[config.mk]
export PLATFORM = ihp-sg13g2
export DESIGN_NAME = pipe_stage_skid
export DESIGN_NICKNAME = d
export VERILOG_FILES = /design/src/rtl/pipe_stage_skid.sv
export SDC_FILE = /design/constraint.sdc
export NUM_CORES = 1
export LEC_CHECK = 0
export BUFFER_PORTS_ARGS = -buffer_cell sg13g2_buf_4
export CAP_MARGIN = 20
export CORE_ASPECT_RATIO = 0.9
export CORE_MARGIN = 22
export CORE_UTILIZATION = 54
export DETAILED_ROUTE_END_ITERATION = 6
export PLACE_DENSITY = 0.84
export SYNTH_ARGS = -nofsm -noshare
export SYNTH_HDL_FRONTEND = slang
export SYNTH_SLANG_ARGS = --single-unit
[constraint.sdc]
create_clock -name clk -period 1.2 [get_ports clk]
set_input_delay 0.12 -clock clk [delete_from_list [all_inputs] [get_ports clk]]
set_output_delay 0.12 -clock clk [all_outputs]
set_load 0.02 [all_outputs]
[src/rtl/pipe_stage_skid.sv]
// Parametrised pipeline stage register with valid/ready handshake, two-entry skid
// buffer, synchronous flush and a saturating backpressure (stall) counter.
module pipe_stage_skid #(
    parameter int unsigned WIDTH          = 32,
    parameter int unsigned CLEAR_ON_FLUSH = 1,
    parameter int unsigned CNT_W          = 16
) (
    input  logic             clk,
    input  logic             reset,
    input  logic             flush,
    input  logic             in_valid,
    output logic             in_ready,
    input  logic [WIDTH-1:0] in_data,
    output logic             out_valid,
    input  logic             out_ready,
    output logic [WIDTH-1:0] out_data,
    input  logic             cnt_clr,
    output logic [CNT_W-1:0] stall_cnt
);

    typedef enum logic [1:0] {
        EMPTY = 2'd0,
        BUSY  = 2'd1,
        FULL  = 2'd2
    } state_t;

    state_t           state_q, state_d;
    logic [WIDTH-1:0] main_q, main_d;
    logic [WIDTH-1:0] skid_q, skid_d;
    logic [CNT_W-1:0] cnt_q, cnt_d;

    always_ff @(posedge clk or negedge reset) begin
        if (!reset) begin
            state_q <= EMPTY;
            main_q  <= '0;
            skid_q  <= '0;
            cnt_q   <= '0;
        end else begin
            state_q <= state_d;
            main_q  <= main_d;
            skid_q  <= skid_d;
            cnt_q   <= cnt_d;
        end
    end

    always_comb begin
        state_d = state_q;
        main_d  = main_q;
        skid_d  = skid_q;
        if (flush) begin
            state_d = EMPTY;
            if (CLEAR_ON_FLUSH != 0) begin
                main_d = '0;
                skid_d = '0;
            end
        end else begin
            unique case (state_q)
                EMPTY: begin
                    if (in_valid) begin
                        state_d = BUSY;
                        main_d  = in_data;
                    end
                end
                BUSY: begin
                    if (in_valid && out_ready) begin
                        main_d = in_data;
                    end else if (in_valid) begin
                        state_d = FULL;
                        skid_d  = in_data;
                    end else if (out_ready) begin
                        state_d = EMPTY;
                    end
                end
                FULL: begin
                    // Skid entry drains into main; in_ready is low so no new input here.
                    if (out_ready) begin
                        state_d = BUSY;
                        main_d  = skid_q;
                    end
                end
                default: state_d = EMPTY;
            endcase
        end
    end

    // Counter ignores flush: a backpressured flush cycle still counts.
    always_comb begin
        cnt_d = cnt_q;
        if (cnt_clr) begin
            cnt_d = '0;
        end else if (out_valid && !out_ready && (cnt_q != '1)) begin
            cnt_d = cnt_q + CNT_W'(1);
        end
    end

    assign out_valid = (state_q != EMPTY);
    assign in_ready  = (state_q != FULL);
    assign out_data  = main_q;
    assign stall_cnt = cnt_q;

endmodule

[ihp-sg13g2_excerpts/config.mk]
# Excerpt of ihp-sg13g2/config.mk
# The design's config.mk overrides what is set with ?=.
export DONT_USE_CELLS += \
sg13g2_lgcp_1 \
sg13g2_sighold \
sg13g2_slgcp_1 \
sg13g2_dfrbp_2
export IO_PLACER_V ?= Metal2
export IO_PLACER_H ?= Metal3
export MIN_ROUTING_LAYER    ?= Metal2
export MAX_ROUTING_LAYER    ?= Metal5
[ihp-sg13g2_excerpts/tech.lef]
# Excerpt of ihp-sg13g2/lef/sg13g2_tech.lef
LAYER Metal2
  TYPE ROUTING ;
  DIRECTION VERTICAL ;
  PITCH 0.48 ;
  WIDTH 0.20 ;
END Metal2
LAYER Metal3
  TYPE ROUTING ;
  DIRECTION HORIZONTAL ;
  PITCH 0.42 ;
  WIDTH 0.20 ;
END Metal3
LAYER Metal4
  TYPE ROUTING ;
  DIRECTION VERTICAL ;
  PITCH 0.48 ;
  WIDTH 0.20 ;
END Metal4
LAYER Metal5
  TYPE ROUTING ;
  DIRECTION HORIZONTAL ;
  PITCH 0.42 ;
  WIDTH 0.20 ;
END Metal5
# Excerpt of ihp-sg13g2/lef/sg13g2_stdcell.lef
SITE CoreSite
  CLASS CORE ;
  SIZE 0.48 BY 3.78 ;
END CoreSite
[ihp-sg13g2_excerpts/setRC.tcl]
# Excerpt of ihp-sg13g2/setRC.tcl
# Resistance in kohm and capacitance in pF, per um of wire. Final timing uses extracted values instead.
set_layer_rc -layer Metal2 -resistance 2.53519E-03 -capacitance 1.69121E-04
set_layer_rc -layer Metal3 -resistance 1.54329E-03 -capacitance 1.82832E-04
set_layer_rc -layer Metal4 -resistance 6.31424E-04 -capacitance 1.66454E-04
set_layer_rc -layer Metal5 -resistance 6.84051E-04 -capacitance 8.57431E-05
set_wire_rc -signal -resistance 2.07259E-03 -capacitance 1.73072E-04
set_wire_rc -clock -resistance 2.48603E-03 -capacitance 1.44812E-04
[ihp-sg13g2_excerpts/cells.lib]
/* Excerpt of the cell library that the flow read, with its values unchanged. It holds, for a
   selection of cell families, the type with the most total area after synthesis of the first run.
   Some cells of the worst setup path after synthesis of the first run are included. Delay tables
   are given for some arcs of that path. Of an arc's conditions, only those that set its delay on
   the path are kept. Other cells, attributes and tables are omitted. */
/* ihp-sg13g2/lib/sg13g2_stdcell_typ_1p20V_25C.lib */
library (sg13g2_stdcell_typ_1p20V_25C) {
  delay_model : table_lookup;
  capacitive_load_unit (1,pf);
  leakage_power_unit : "1pW";
  time_unit : "1ns";
  voltage_unit : "1V";
  nom_temperature : 25;
  nom_voltage : 1.2;
  operating_conditions (sg13g2_stdcell_typ_1p20V_25C) {
    process : 1;
    temperature : 25;
    voltage : 1.2;
  }
  lu_table_template (TIMING_DELAY_7x7ds1) {
    variable_1 : input_net_transition;
    variable_2 : total_output_net_capacitance;
  }
  cell (sg13g2_a21oi_1) {
    area : 9.072;
    cell_leakage_power : 114.477;
    pin (Y) {
      direction : "output";
      function : "!((A1*A2)+B1)";
      max_capacitance : 0.3;
    }
    pin (A1) {
      direction : "input";
      capacitance : 0.00301392;
    }
    pin (A2) {
      direction : "input";
      capacitance : 0.00304949;
    }
    pin (B1) {
      direction : "input";
      capacitance : 0.00287829;
    }
  }
  cell (sg13g2_buf_1) {
    area : 7.2576;
    cell_leakage_power : 110.317;
    pin (X) {
      direction : "output";
      function : "A";
      max_capacitance : 0.3;
    }
    pin (A) {
      direction : "input";
      capacitance : 0.00226339;
    }
  }
  cell (sg13g2_dfrbpq_1) {
    area : 48.9888;
    cell_leakage_power : 510.516;
    pin (Q) {
      direction : "output";
      function : "IQ";
      max_capacitance : 0.3;
      timing () {
        related_pin : "CLK";
        timing_sense : non_unate;
        timing_type : rising_edge;
        cell_rise (TIMING_DELAY_7x7ds1) {
          index_1 ("0.0186, 0.0966, 0.174, 0.3294, 0.6408, 1.263, 2.5074");
          index_2 ("0.001, 0.0234, 0.039, 0.0648, 0.108, 0.18, 0.3");
          values ( \
            "0.156312, 0.221556, 0.264872, 0.336742, 0.456284, 0.655461, 0.98727", \
            "0.193883, 0.259702, 0.303134, 0.374646, 0.494267, 0.693571, 1.02603", \
            "0.219552, 0.28525, 0.328671, 0.400172, 0.519756, 0.718981, 1.05283", \
            "0.258003, 0.323679, 0.367198, 0.438686, 0.558207, 0.75734, 1.0894", \
            "0.313349, 0.378983, 0.422406, 0.494019, 0.613563, 0.812697, 1.14462", \
            "0.389671, 0.455303, 0.498808, 0.570266, 0.689911, 0.889149, 1.22102", \
            "0.492522, 0.55849, 0.601935, 0.673454, 0.793027, 0.992345, 1.32417" \
          );
        }
      }
    }
    pin (CLK) {
      direction : "input";
      capacitance : 0.00276968;
    }
    pin (D) {
      direction : "input";
      capacitance : 0.00141962;
    }
    pin (RESET_B) {
      direction : "input";
      capacitance : 0.00508666;
    }
    ff (IQ,IQN) {
      clear : "RESET_B'";
      clocked_on : "CLK";
      next_state : "D";
    }
  }
  cell (sg13g2_mux2_1) {
    area : 18.144;
    cell_leakage_power : 246.339;
    pin (X) {
      direction : "output";
      function : "(!S*A0)+(S*A1)";
      max_capacitance : 0.3;
      timing () {
        related_pin : "S";
        timing_sense : negative_unate;
        timing_type : combinational;
        when : "(A0 * !A1)";
        cell_fall (TIMING_DELAY_7x7ds1) {
          index_1 ("0.0186, 0.0966, 0.174, 0.3294, 0.6408, 1.263, 2.5074");
          index_2 ("0.001, 0.0234, 0.039, 0.0648, 0.108, 0.18, 0.3");
          values ( \
            "0.138607, 0.204684, 0.240811, 0.299048, 0.395457, 0.555442, 0.821987", \
            "0.171992, 0.237997, 0.274246, 0.332492, 0.428918, 0.58914, 0.855724", \
            "0.193266, 0.259153, 0.295551, 0.353757, 0.450214, 0.610351, 0.876965", \
            "0.223782, 0.289763, 0.326061, 0.384371, 0.480781, 0.640974, 0.90745", \
            "0.268417, 0.334422, 0.370815, 0.429111, 0.525507, 0.685743, 0.952196", \
            "0.330238, 0.396961, 0.433315, 0.491585, 0.588106, 0.748273, 1.01484", \
            "0.412935, 0.481315, 0.517845, 0.576458, 0.672935, 0.833431, 1.0999" \
          );
        }
      }
    }
    pin (A0) {
      direction : "input";
      capacitance : 0.00278055;
    }
    pin (A1) {
      direction : "input";
      capacitance : 0.00288461;
    }
    pin (S) {
      direction : "input";
      capacitance : 0.00505031;
    }
  }
  cell (sg13g2_nand2_1) {
    area : 7.2576;
    cell_leakage_power : 81.2456;
    pin (Y) {
      direction : "output";
      function : "!(A*B)";
      max_capacitance : 0.3;
    }
    pin (A) {
      direction : "input";
      capacitance : 0.00288593;
    }
    pin (B) {
      direction : "input";
      capacitance : 0.00297812;
    }
  }
}
== Cells and area after synthesis of the first run, for the excerpt's cell types ==
Cells by type
  dfrbpq_1: count 82, area 4017.1 µm²
  nand2_1: count 136, area 987.0 µm²
  a21oi_1: count 74, area 671.3 µm²
  mux2_1: count 37, area 671.3 µm²
  buf_1: count 19, area 137.9 µm²
  other types (26): count 88, area 914.4 µm²
  all cells: count 436, area 7399.1 µm²

== Slew, load and delay along the worst setup path after synthesis of the first run ==
No wires, ideal clock.
Launch
  path type: register to register
  launch clock arrival: 0.0000 ns
Arc by arc
  dfrbpq_1: timing arc CLK -> Q, edge in and out rise -> rise, slew at the input 0.0000 ns, fanout 6, output load 0.0340 pF, arc delay 0.2418 ns, output arrival 0.2418 ns
  and4_1: timing arc B -> X, edge in and out rise -> rise, slew at the input 0.1455 ns, fanout 2, output load 0.0060 pF, arc delay 0.1909 ns, output arrival 0.4328 ns
  nand4_1: timing arc D -> Y, edge in and out rise -> fall, slew at the input 0.0525 ns, fanout 6, output load 0.0203 pF, arc delay 0.2488 ns, output arrival 0.6815 ns
  nor4_2: timing arc C -> Y, edge in and out fall -> rise, slew at the input 0.2521 ns, fanout 1, output load 0.0051 pF, arc delay 0.1693 ns, output arrival 0.8508 ns
  mux2_1: timing arc S -> X, edge in and out rise -> fall, slew at the input 0.1304 ns, fanout 1, output load 0.0014 pF, arc delay 0.1826 ns, output arrival 1.0334 ns
End of the path
  arrival time: 1.0334 ns
  data required time: 1.0782 ns
  setup slack: 0.0448 ns

==> impl_metrics.json, run 1 <==
{
  "leakage_nw": 293.2,
  "layout_common_cells": "nand2_1, buf_4, dfrbpq_1",
  "cts_tree": "built",
  "r2r_setup_slack_ns": 0.04,
  "diodes": 0,
  "nets": 663,
  "num_vias": 3803,
  "final_util_pct": 75.00,
  "power.total_mw": 6.342,
  "coreArea_mm2": 0.01347,
  "routed_via_density": 5.970,
  "combPwrFrac_pct": 10.4,
  "grt_max_degree": 17,
  "clk_latency_ns": 0.33,
  "slew_headroom_pct": 87.39,
  "wl_per_cell_um": 25.22,
  "startpoint_type": "flip-flop",
  "hp-start": "in_valid",
  "power.internal_mw": 5.247,
  "peakVddDrop_v": 0.01416,
  "yosysSeqAreaShare_pct": 54.29,
  "reg2reg_from": "state_q[1]",
  "fanout_violations": 1,
  "p_sw_mw": 1.094,
  "max_freq_mhz": 864.5,
  "clock_power_share_pct": 28.1,
  "endpoint_kind": "flip-flop",
  "final_max_slew_viol_count": 0,
  "power.share.switching_pct": 17.26,
  "fp.dieH_um": 155.1,
  "arrival_ns": 1.37,
  "cts_buffers": 17,
  "min_path_type": "in -> reg",
  "boundaryPins": 88,
  "clk_pin_slew_worst_paths_ns": 0.04,
  "r2r_cells": 6,
  "clock-sinks": 82,
  "finalHoldViolations": 0,
  "die_w_um": 167.4,
  "grt_pass1_vias": 3911,
  "gp_congestion": 0.5188,
  "drt_first_pass_iters": 4,
  "worst_slew_pin_slew_ns": 0.3163,
  "synth_area_per_cell_um2": 16.97,
  "critPathKind": "reg -> reg",
  "fin_crit_sh_pct": 96.40,
  "rsz0062_at_grt": "true",
  "place.detailed.hpwl_um": 12010,
  "synth_fp_nets": 474,
  "maxCapViolCount": 0,
  "syn-instance-count": 436,
  "dr.first_iter.drc_count": 205,
  "die_area_mm2": 0.02595,
  "critPathRequiredTime_ns": 1.41,
  "clockRootBuffer": "buf_4",
  "start_util_pct": 54.93,
  "power_frac_seq_pct": 61.4,
  "post_synth_num_cell_types": 31,
  "clk_path_buf_depth": 2,
  "ys_ff_latch": 82,
  "final_common_cell": "nand2_1",
  "worstPathMaxFanout": 8,
  "finalCriticalPeriod_ns": 1.157,
  "h-tree-depth": 4,
  "powerDensity_mw_per_mm2": 627.8,
  "violations": "max-fanout violations",
  "drt_wl_total_um": 16070,
  "io_buffers": 87,
  "route.detailed.drc": 0,
  "n_tap_cell": 0,
  "grt_pass1_wl_um": 25740,
  "drive_gt1_share_pct": 22.14,
  "finalClockSkew_ns": 0.004843,
  "min_path_cells": 4,
  "antenna_found_initial": 0,
  "postRouteAntennaNets": 0,
  "rows": 29,
  "yosys_warnings": 1,
  "setup_viol": 0,
  "holdPathEnd": "state_q[0]",
  "areaGrowthSynthToFinish_pct": 36.54,
  "synthesis.area_mm2": 0.007399,
  "status": "complete, but fails checks",
  "fillCellCount": 566,
  "reg2reg_to": "out_data[8]",
  "overflow": 0,
  "track_usage_pct": 8.593
}
cell type report:
class	count	area, um^2	share of cell area [%]
Inverter	12	78.02	0.7723
Sequential cell	82	4023	39.82
Timing Repair Buffer	198	2489	24.64
Multi-Input combinational cell	314	3045	30.14
Clock buffer	17	391.9	3.879
Clock inverter	14	76.20	0.7543
power by group through the flow:
stage | logic (mW) | clock network [mW] | registers [mW]
3_5_place_dp | 0.580 | 0 | 3.93
3_3_place_gp | 0.565 | 0 | 3.93
4_1_cts | 0.660 | 1.82 | 3.90
5_1_grt | 0.715 | 1.92 | 3.90
2_1_floorplan | 0.216 | 0 | 3.98
6_report | 0.662 | 1.78 | 3.90
synthesized netlist by cell type (all sizes together):
master / number / area [um^2]
a21oi: 74 / 671.3
a221oi: 2 / 29.03
a22oi: 1 / 10.85
and2: 3 / 27.22
and3: 1 / 12.70
and4: 6 / 88.91
buf: 27 / 264.9
dfrbpq: 82 / 4017
dlygate4sd2: 1 / 14.52
inv: 12 / 72.58
mux2: 37 / 671.3
nand2: 136 / 987.0
nand2b: 1 / 9.072
nand3: 1 / 9.072
nand4: 7 / 76.20
nor2: 15 / 112.5
nor2b: 7 / 63.50
nor3: 11 / 107.0
nor4: 4 / 76.20
o21ai: 6 / 54.43
or2: 1 / 9.072
xnor2: 1 / 14.52
kinds of logic (layout without fill, tap and decap cells):
group,Yosys count,count (layout),share of synthesized area (%)
AOI/OAI and AO/OA,83,83,10.35
muxes,37,37,9.073
xor gates and xnor gates,1,1,0.1962
buffers and inverters,40,241,4.757
and+or+nand+nor,193,193,21.33
DFF,82,82,54.29
critical path: stages, from the launching register on:
cell and delay, ns:
dfrbpq_1 0.22, nor2b_2 0.18, buf_2 0.16, buf_2 0.16, nand2_1 0.09, a21oi_1 0.11
mux2_1 0.13
routing by layer:
metal	wire, um	up-vias	GRT usage (%)
Metal1	-	1928	-
Metal2	9046	1733	23.40
Metal3	6388	138	12.23
Metal4	609	4	0.2126
Metal5	23	-	0
through the flow:
stage | hold WS (ns) | std cells | setup WS [ns] | TNS [ns] | cell area [um^2]
final | 0.06757 | 637 | 0.04320 | 0 | 10100
after global routing | 0.06762 | 637 | -0.01529 | -0.01861 | 10100
after CTS | 0.05137 | 636 | 0.00004452 | 0 | 10060
after detailed placement | 0.2813 | 568 | 0.008451 | 0 | 8978
after global placement | 0.2754 | 566 | 0.02996 | 0 | 8963
after floorplan | 0.2170 | 436 | 0.04480 | 0 | 7399
worst max path at each step:
| stage | to | cells after the start | from | slack, ns |
|---|---|---|---|---|
| floorplan | stall_cnt[10] | 4 | stall_cnt[0] | 0.04 |
| global placement | out_data[30] | 6 | out_ready | 0.03 |
| detailed placement | out_data[1] | 5 | state_q[0] | 0.008 |
| CTS | stall_cnt[4] | 4 | stall_cnt[2] | 0.00004 |
| global route | stall_cnt[0] | 4 | stall_cnt[8] | -0.02 |
| finish | out_data[8] | 6 | state_q[1] | 0.04 |
flip-flops by register name (all words and copies together) (netlist names):
signal	cells
state_q	2
skid_q	32
out_data	32
stall_cnt	16
repair_timing:
item / 4_1_cts / 5_1_grt
resized for setup: 3 / 12
hold buffers: 36 / 0
hold endpoints to repair: 38 / 0
setup buffers: 1 / 1
pin swaps: 1 / 6
setup endpoints to repair: 2 / 22
No activity file was read; power rests on OpenSTA's default activity.
==> inputs of run 2 (changes only) <==
--- a/config.mk
+++ b/config.mk
@@ -8,9 +8,12 @@
 export BUFFER_PORTS_ARGS = -buffer_cell sg13g2_buf_4
 export CAP_MARGIN = 20
+export CELL_PAD_IN_SITES_DETAIL_PLACEMENT = 1
+export CELL_PAD_IN_SITES_GLOBAL_PLACEMENT = 1
 export CORE_ASPECT_RATIO = 0.9
 export CORE_MARGIN = 22
-export CORE_UTILIZATION = 54
+export CORE_UTILIZATION = 44
 export DETAILED_ROUTE_END_ITERATION = 6
-export PLACE_DENSITY = 0.84
+export PLACE_DENSITY = 0.86
+export SLEW_MARGIN = 20
 export SYNTH_ARGS = -nofsm -noshare
 export SYNTH_HDL_FRONTEND = slang
==> constraint.sdc (replaced) <==
create_clock -name clk -period 1.2 [get_ports clk]
set_input_delay 0.12 -clock clk [delete_from_list [all_inputs] [get_ports clk]]
set_output_delay 0.12 -clock clk [all_outputs]
set_load 0.1 [all_outputs]
==> run 2 against run 1 <==
Clock skew is essentially flat. Critical endpoint is now out_data[29]. Cell count shrank 1.7%. The run still ends with max-fanout violations unresolved. Clock-buffer cell count grew 1. Highest routed layer is now Metal4. Largest cell class unchanged.
==> impl_metrics.json, run 2 (synthesis gave the netlist of run 1 again) <==
{
  "grt_pass1_wl_um": 28120,
  "antenna_found_initial": 0,
  "endpoint_kind": "flip-flop",
  "arrival_ns": 1.35,
  "overflow": 0,
  "startpoint_type": "flip-flop",
  "fp.dieH_um": 167.0,
  "diodes": 0,
  "placed_cell_area_mm2": 0.008881,
  "h-tree-depth": 4,
  "worstPathMaxFanout": 8,
  "die_w_um": 180.7,
  "grt_max_degree": 17,
  "maxCapViolCount": 0,
  "slew_headroom_pct": 88.04,
  "drt_first_pass_iters": 4,
  "place.detailed.hpwl_um": 13240,
  "n_tap_cell": 0,
  "min_path_type": "in -> reg",
  "wl_metal4_um": 167,
  "finalInstanceArea_mm2": 0.01007,
  "nets": 651,
  "violations": "max-fanout violations",
  "setup.worst_path.start": "state_q[0]",
  "max_freq_mhz": 884.3,
  "routed.top_layer": "Metal4",
  "clock-sinks": 82,
  "drive_gt1_share_pct": 25.72,
  "finalCriticalPeriod_ns": 1.131,
  "reg2reg_from": "state_q[0]",
  "final_max_slew_viol_count": 0,
  "io_buffers": 87,
  "die_area_mm2": 0.03018,
  "tns_ns": 0,
  "cts_tree": "built",
  "clk_path_buf_depth": 2,
  "hp-start": "out_ready",
  "cts_buffers": 17,
  "peakVddDrop_v": 0.004398,
  "setup_viol": 0,
  "final_common_cell": "nand2_1",
  "postRouteAntennaNets": 0,
  "boundaryPins": 88,
  "status": "complete, but fails checks",
  "fanout_violations": 1,
  "dr.first_iter.drc_count": 187,
  "track_usage_pct": 8.027,
  "finalClockSkew_ns": 0.004904,
  "routed_via_density": 5.974,
  "drt_wl_total_um": 17590,
  "wl_metal3_um": 7167,
  "fin_crit_sh_pct": 94.24,
  "start_util_pct": 44.87,
  "finalHoldViolations": 0,
  "grt_pass1_vias": 3964,
  "clk_pin_slew_worst_paths_ns": 0.04,
  "powerDensity_mw_per_mm2": 665.3,
  "areaGrowthSynthToFinish_pct": 36.12,
  "leakage_nw": 414.7,
  "gp_congestion": 0.5199,
  "clk_latency_ns": 0.34,
  "worst_slew_pin_slew_ns": 0.2999,
  "layout_common_cells": "nand2_1, buf_4, a21oi_1",
  "route.detailed.drc": 0,
  "wl_per_cell_um": 28.10,
  "critPathRequiredTime_ns": 1.42,
  "coreArea_mm2": 0.01649,
  "metal2Wirelength_um": 10250,
  "num_vias": 3740,
  "rows": 32,
  "clockRootBuffer": "buf_4",
  "critPathKind": "reg -> reg"
}
## run 2: cell types whose count changed in the layout (fill, tap and decap cells not counted), sizes merged
cell,delta
buf,-9
dlygate4sd3,-2
## run 2: worst max-delay path, cell delays in order, from the launching register on
cell and delay (ns):
dfrbpq_1 0.23, nand2b_1 0.12, a221oi_1 0.22, buf_4 0.19
buf_8 0.10, mux2_1 0.16
## run 2: cell type report
class	count	area, um^2
flip-flops and latches	82	4044
clock inverters	14	76.20
clock buffers	18	399.2
multi-input cells	314	3035
inverters	12	74.39
repair buffers	186	2442
fillers	1049	6418
## run 2: power breakdown
group / total, mW / internal (mW) / switching [mW]
Clock: 1.82 / 1.05 / 0.773
Sequential: 3.90 / 3.85 / 0.0540
Combinational: 0.974 / 0.372 / 0.602
Total: 6.70 / 5.27 / 1.43
## run 2: what timing repair did
item,CTS,global route
cloned,0,0
pin swaps,0,4
hold buffers,33,1
hold endpoints to repair,33,2
gates resized for setup,3,13
setup buffers,4,6
setup endpoints to repair,3,61
## run 2: path summary, 6_finish.rpt
kind                                end  cells past startpoint  slack, ns
max in group asynchronous  out_data[16]                      4       0.41
min                          state_q[0]                      3       0.03
min reg2reg                  skid_q[29]                      2       0.30
min in group asynchronous    skid_q[14]                      2       0.37
max                        out_data[29]                      5       0.07
max reg2reg                out_data[29]                      5       0.07
## run 2: through the flow
stage / std cells / utilization, % / hold slack (ns) / setup slack (ns) / power [mW]
2_1_floorplan: 436 / - / 0.2170 / -0.04696 / 4.493
3_3_place_gp: 550 / 53.86 / 0.2849 / 0.08262 / 4.804
3_5_place_dp: 550 / 53.86 / 0.2886 / 0.002854 / 4.827
4_1_cts: 619 / 60.29 / 0.002657 / 0.009329 / 6.707
5_1_grt: 626 / 61.08 / 0.007471 / -0.0002638 / 6.891
6_report: 626 / 61.08 / 0.02588 / 0.06915 / 6.701
## run 2: per-layer routing
layer | vias up | GRT usage, %
Metal5 | - | 0
Metal4 | 0 | 0
Metal3 | 44 | 11.39
Metal2 | 1784 | 22.04
Metal1 | 1912 | -
==> inputs of run 3 (changes only) <==
- CORE_UTILIZATION: 44 -> 40
- PLACE_DENSITY: 0.86 -> 0.82
- clock period: 1.2 -> 1 ns (I/O delays scaled with it)
==> run 3 against run 2 <==
The run ends with negative hold slack, max-fanout violations, negative setup slack unresolved. Cell count is 8.0% higher. Highest routed layer unchanged. Via count is 15% higher. Combinational power is 30% higher. Flip-flop and latch count stayed put. Clock skew is 0.0016 ns lower. Critical path depth is 1 higher. Largest power group unchanged.
==> impl_metrics.json, run 3 (synthesis gave the netlist of run 1 again) <==
{
  "final_common_cell": "nand2_1",
  "grt_pass1_wl_um": 33990,
  "drt_first_pass_iters": 4,
  "setup_ws_ns": -0.1445,
  "status": "complete, but fails checks",
  "endpoint_kind": "flip-flop",
  "violations": "negative hold slack, max-fanout violations, negative setup slack",
  "dr.first_iter.drc_count": 284,
  "rows": 33,
  "grt_pass1_vias": 4401,
  "n_tap_cell": 0,
  "place_ws_ns": -0.1102,
  "whs_ns": -0.0009092,
  "rsz0062_at_grt": "true",
  "routed_via_density": 6.388,
  "fp.dieH_um": 173.0,
  "drt_wl_total_um": 23320,
  "drive_gt1_share_pct": 30.33,
  "clockRootBuffer": "buf_8",
  "slew_headroom_pct": 90.81,
  "finalCriticalPeriod_ns": 1.144,
  "cp-endpoint": "out_data[22]",
  "reg2reg_from": "state_q[1]",
  "clk_latency_ns": 0.29,
  "clk_path_buf_depth": 2,
  "placed_cell_area_mm2": 0.009373,
  "fin_crit_sh_pct": 114.4,
  "multiInputGateArea_mm2": 0.003170,
  "start_util_pct": 41.47,
  "r2r_setup_slack_ns": -0.14,
  "route.detailed.drc": 0,
  "nets": 701,
  "diodes": 0,
  "num_vias": 4318,
  "fillCellCount": 1100,
  "gp_congestion": 0.5160,
  "cts_tree": "built",
  "clk_pin_slew_worst_paths_ns": 0.03,
  "finalInstanceArea_mm2": 0.01121,
  "track_usage_pct": 9.266,
  "reg2reg_to": "out_data[22]",
  "die_area_mm2": 0.03242,
  "place.detailed.hpwl_um": 13870,
  "arrival_ns": 1.32,
  "worstPathMaxFanout": 8,
  "wl_metal3_um": 8614,
  "final_util_pct": 62.85,
  "r2r_cells": 6,
  "metal2Wirelength_um": 13640,
  "tns_ns": -5.405,
  "final_max_slew_viol_count": 0,
  "die_w_um": 187.4,
  "layout_common_cells": "nand2_1, buf_4, buf_1",
  "grt_max_degree": 17,
  "startpoint_type": "flip-flop",
  "max_freq_mhz": 873.8,
  "coreArea_mm2": 0.01784,
  "boundaryPins": 88,
  "cts_buffers": 17,
  "antenna_found_initial": 0,
  "h-tree-depth": 4,
  "fanout_violations": 1,
  "clock-sinks": 82,
  "min_path_type": "in -> reg",
  "areaGrowthSynthToFinish_pct": 51.57,
  "io_buffers": 87,
  "setup.worst_path.start": "state_q[1]",
  "finalHoldViolations": 1,
  "wl_per_cell_um": 34.50,
  "peakVddDrop_v": 0.04016,
  "powerDensity_mw_per_mm2": 857.5,
  "postRouteAntennaNets": 0,
  "leakage_nw": 439.3,
  "critPathKind": "reg -> reg",
  "ff_latch_area_mm2": 0.004050,
  "wl_metal4_um": 1065,
  "setup_viol": 61,
  "worst_slew_pin_slew_ns": 0.2305,
  "maxCapViolCount": 0,
  "critPathRequiredTime_ns": 1.17,
  "overflow": 0,
  "finalClockSkew_ns": 0.003272
}
-- run 3: worst min-delay path by stage --
| stage | start | to | cells past startpoint |
|---|---|---|---|
| 2_1_floorplan | reset | out_data[0] | 0 |
| 3_3_place_gp | cnt_clr | stall_cnt[6] | 2 |
| 3_5_place_dp | cnt_clr | stall_cnt[6] | 2 |
| 4_1_cts | in_data[6] | skid_q[6] | 3 |
| 5_1_grt | in_data[30] | skid_q[30] | 3 |
| 6_report | in_data[30] | skid_q[30] | 3 |
-- run 3: area by class of cell --
cell class,count,area share (%)
repair buffers,236,27.50
inverters,12,0.6957
clock inverters,14,0.6795
clock buffers,18,6.746
flip-flops and latches,82,36.11
multi-input cells,314,28.26
-- run 3: through the flow --
stage / power (mW) / std cells
final: 9.617 / 676
after global routing: 9.833 / 676
after CTS: 9.525 / 670
after detailed placement: 5.846 / 589
after global placement: 5.817 / 589
after floorplan: 5.393 / 436
-- run 3: timing repair --
item	in CTS	in global routing
resized for setup	24	30
endpoints found under the hold margin	29	0
hold buffers	30	0
endpoints found under the setup margin	56	77
setup buffers	19	8
pin swaps	12	12
-- run 3: power breakdown --
group | internal [mW] | total, mW | switching, mW
logic | 0.488 | 1.27 | 0.781
clock network | 2.45 | 3.65 | 1.20
registers | 4.63 | 4.70 | 0.0730
-- run 3: critical path, cell delays in order, from the launching register on --
cell	delay [ns]
dfrbpq_2	0.19
nor2b_2	0.10
buf_1	0.07
a221oi_1	0.22
buf_8	0.17
buf_8	0.10
mux2_1	0.17
-- run 3: layer usage --
metal	vias to the layer above	global-route usage [%]	share of wire, %
Metal5	-	0	0
Metal4	0	0.1772	4.6
Metal2	2134	26.63	58
Metal3	163	12.03	37
Metal1	2021	-	-
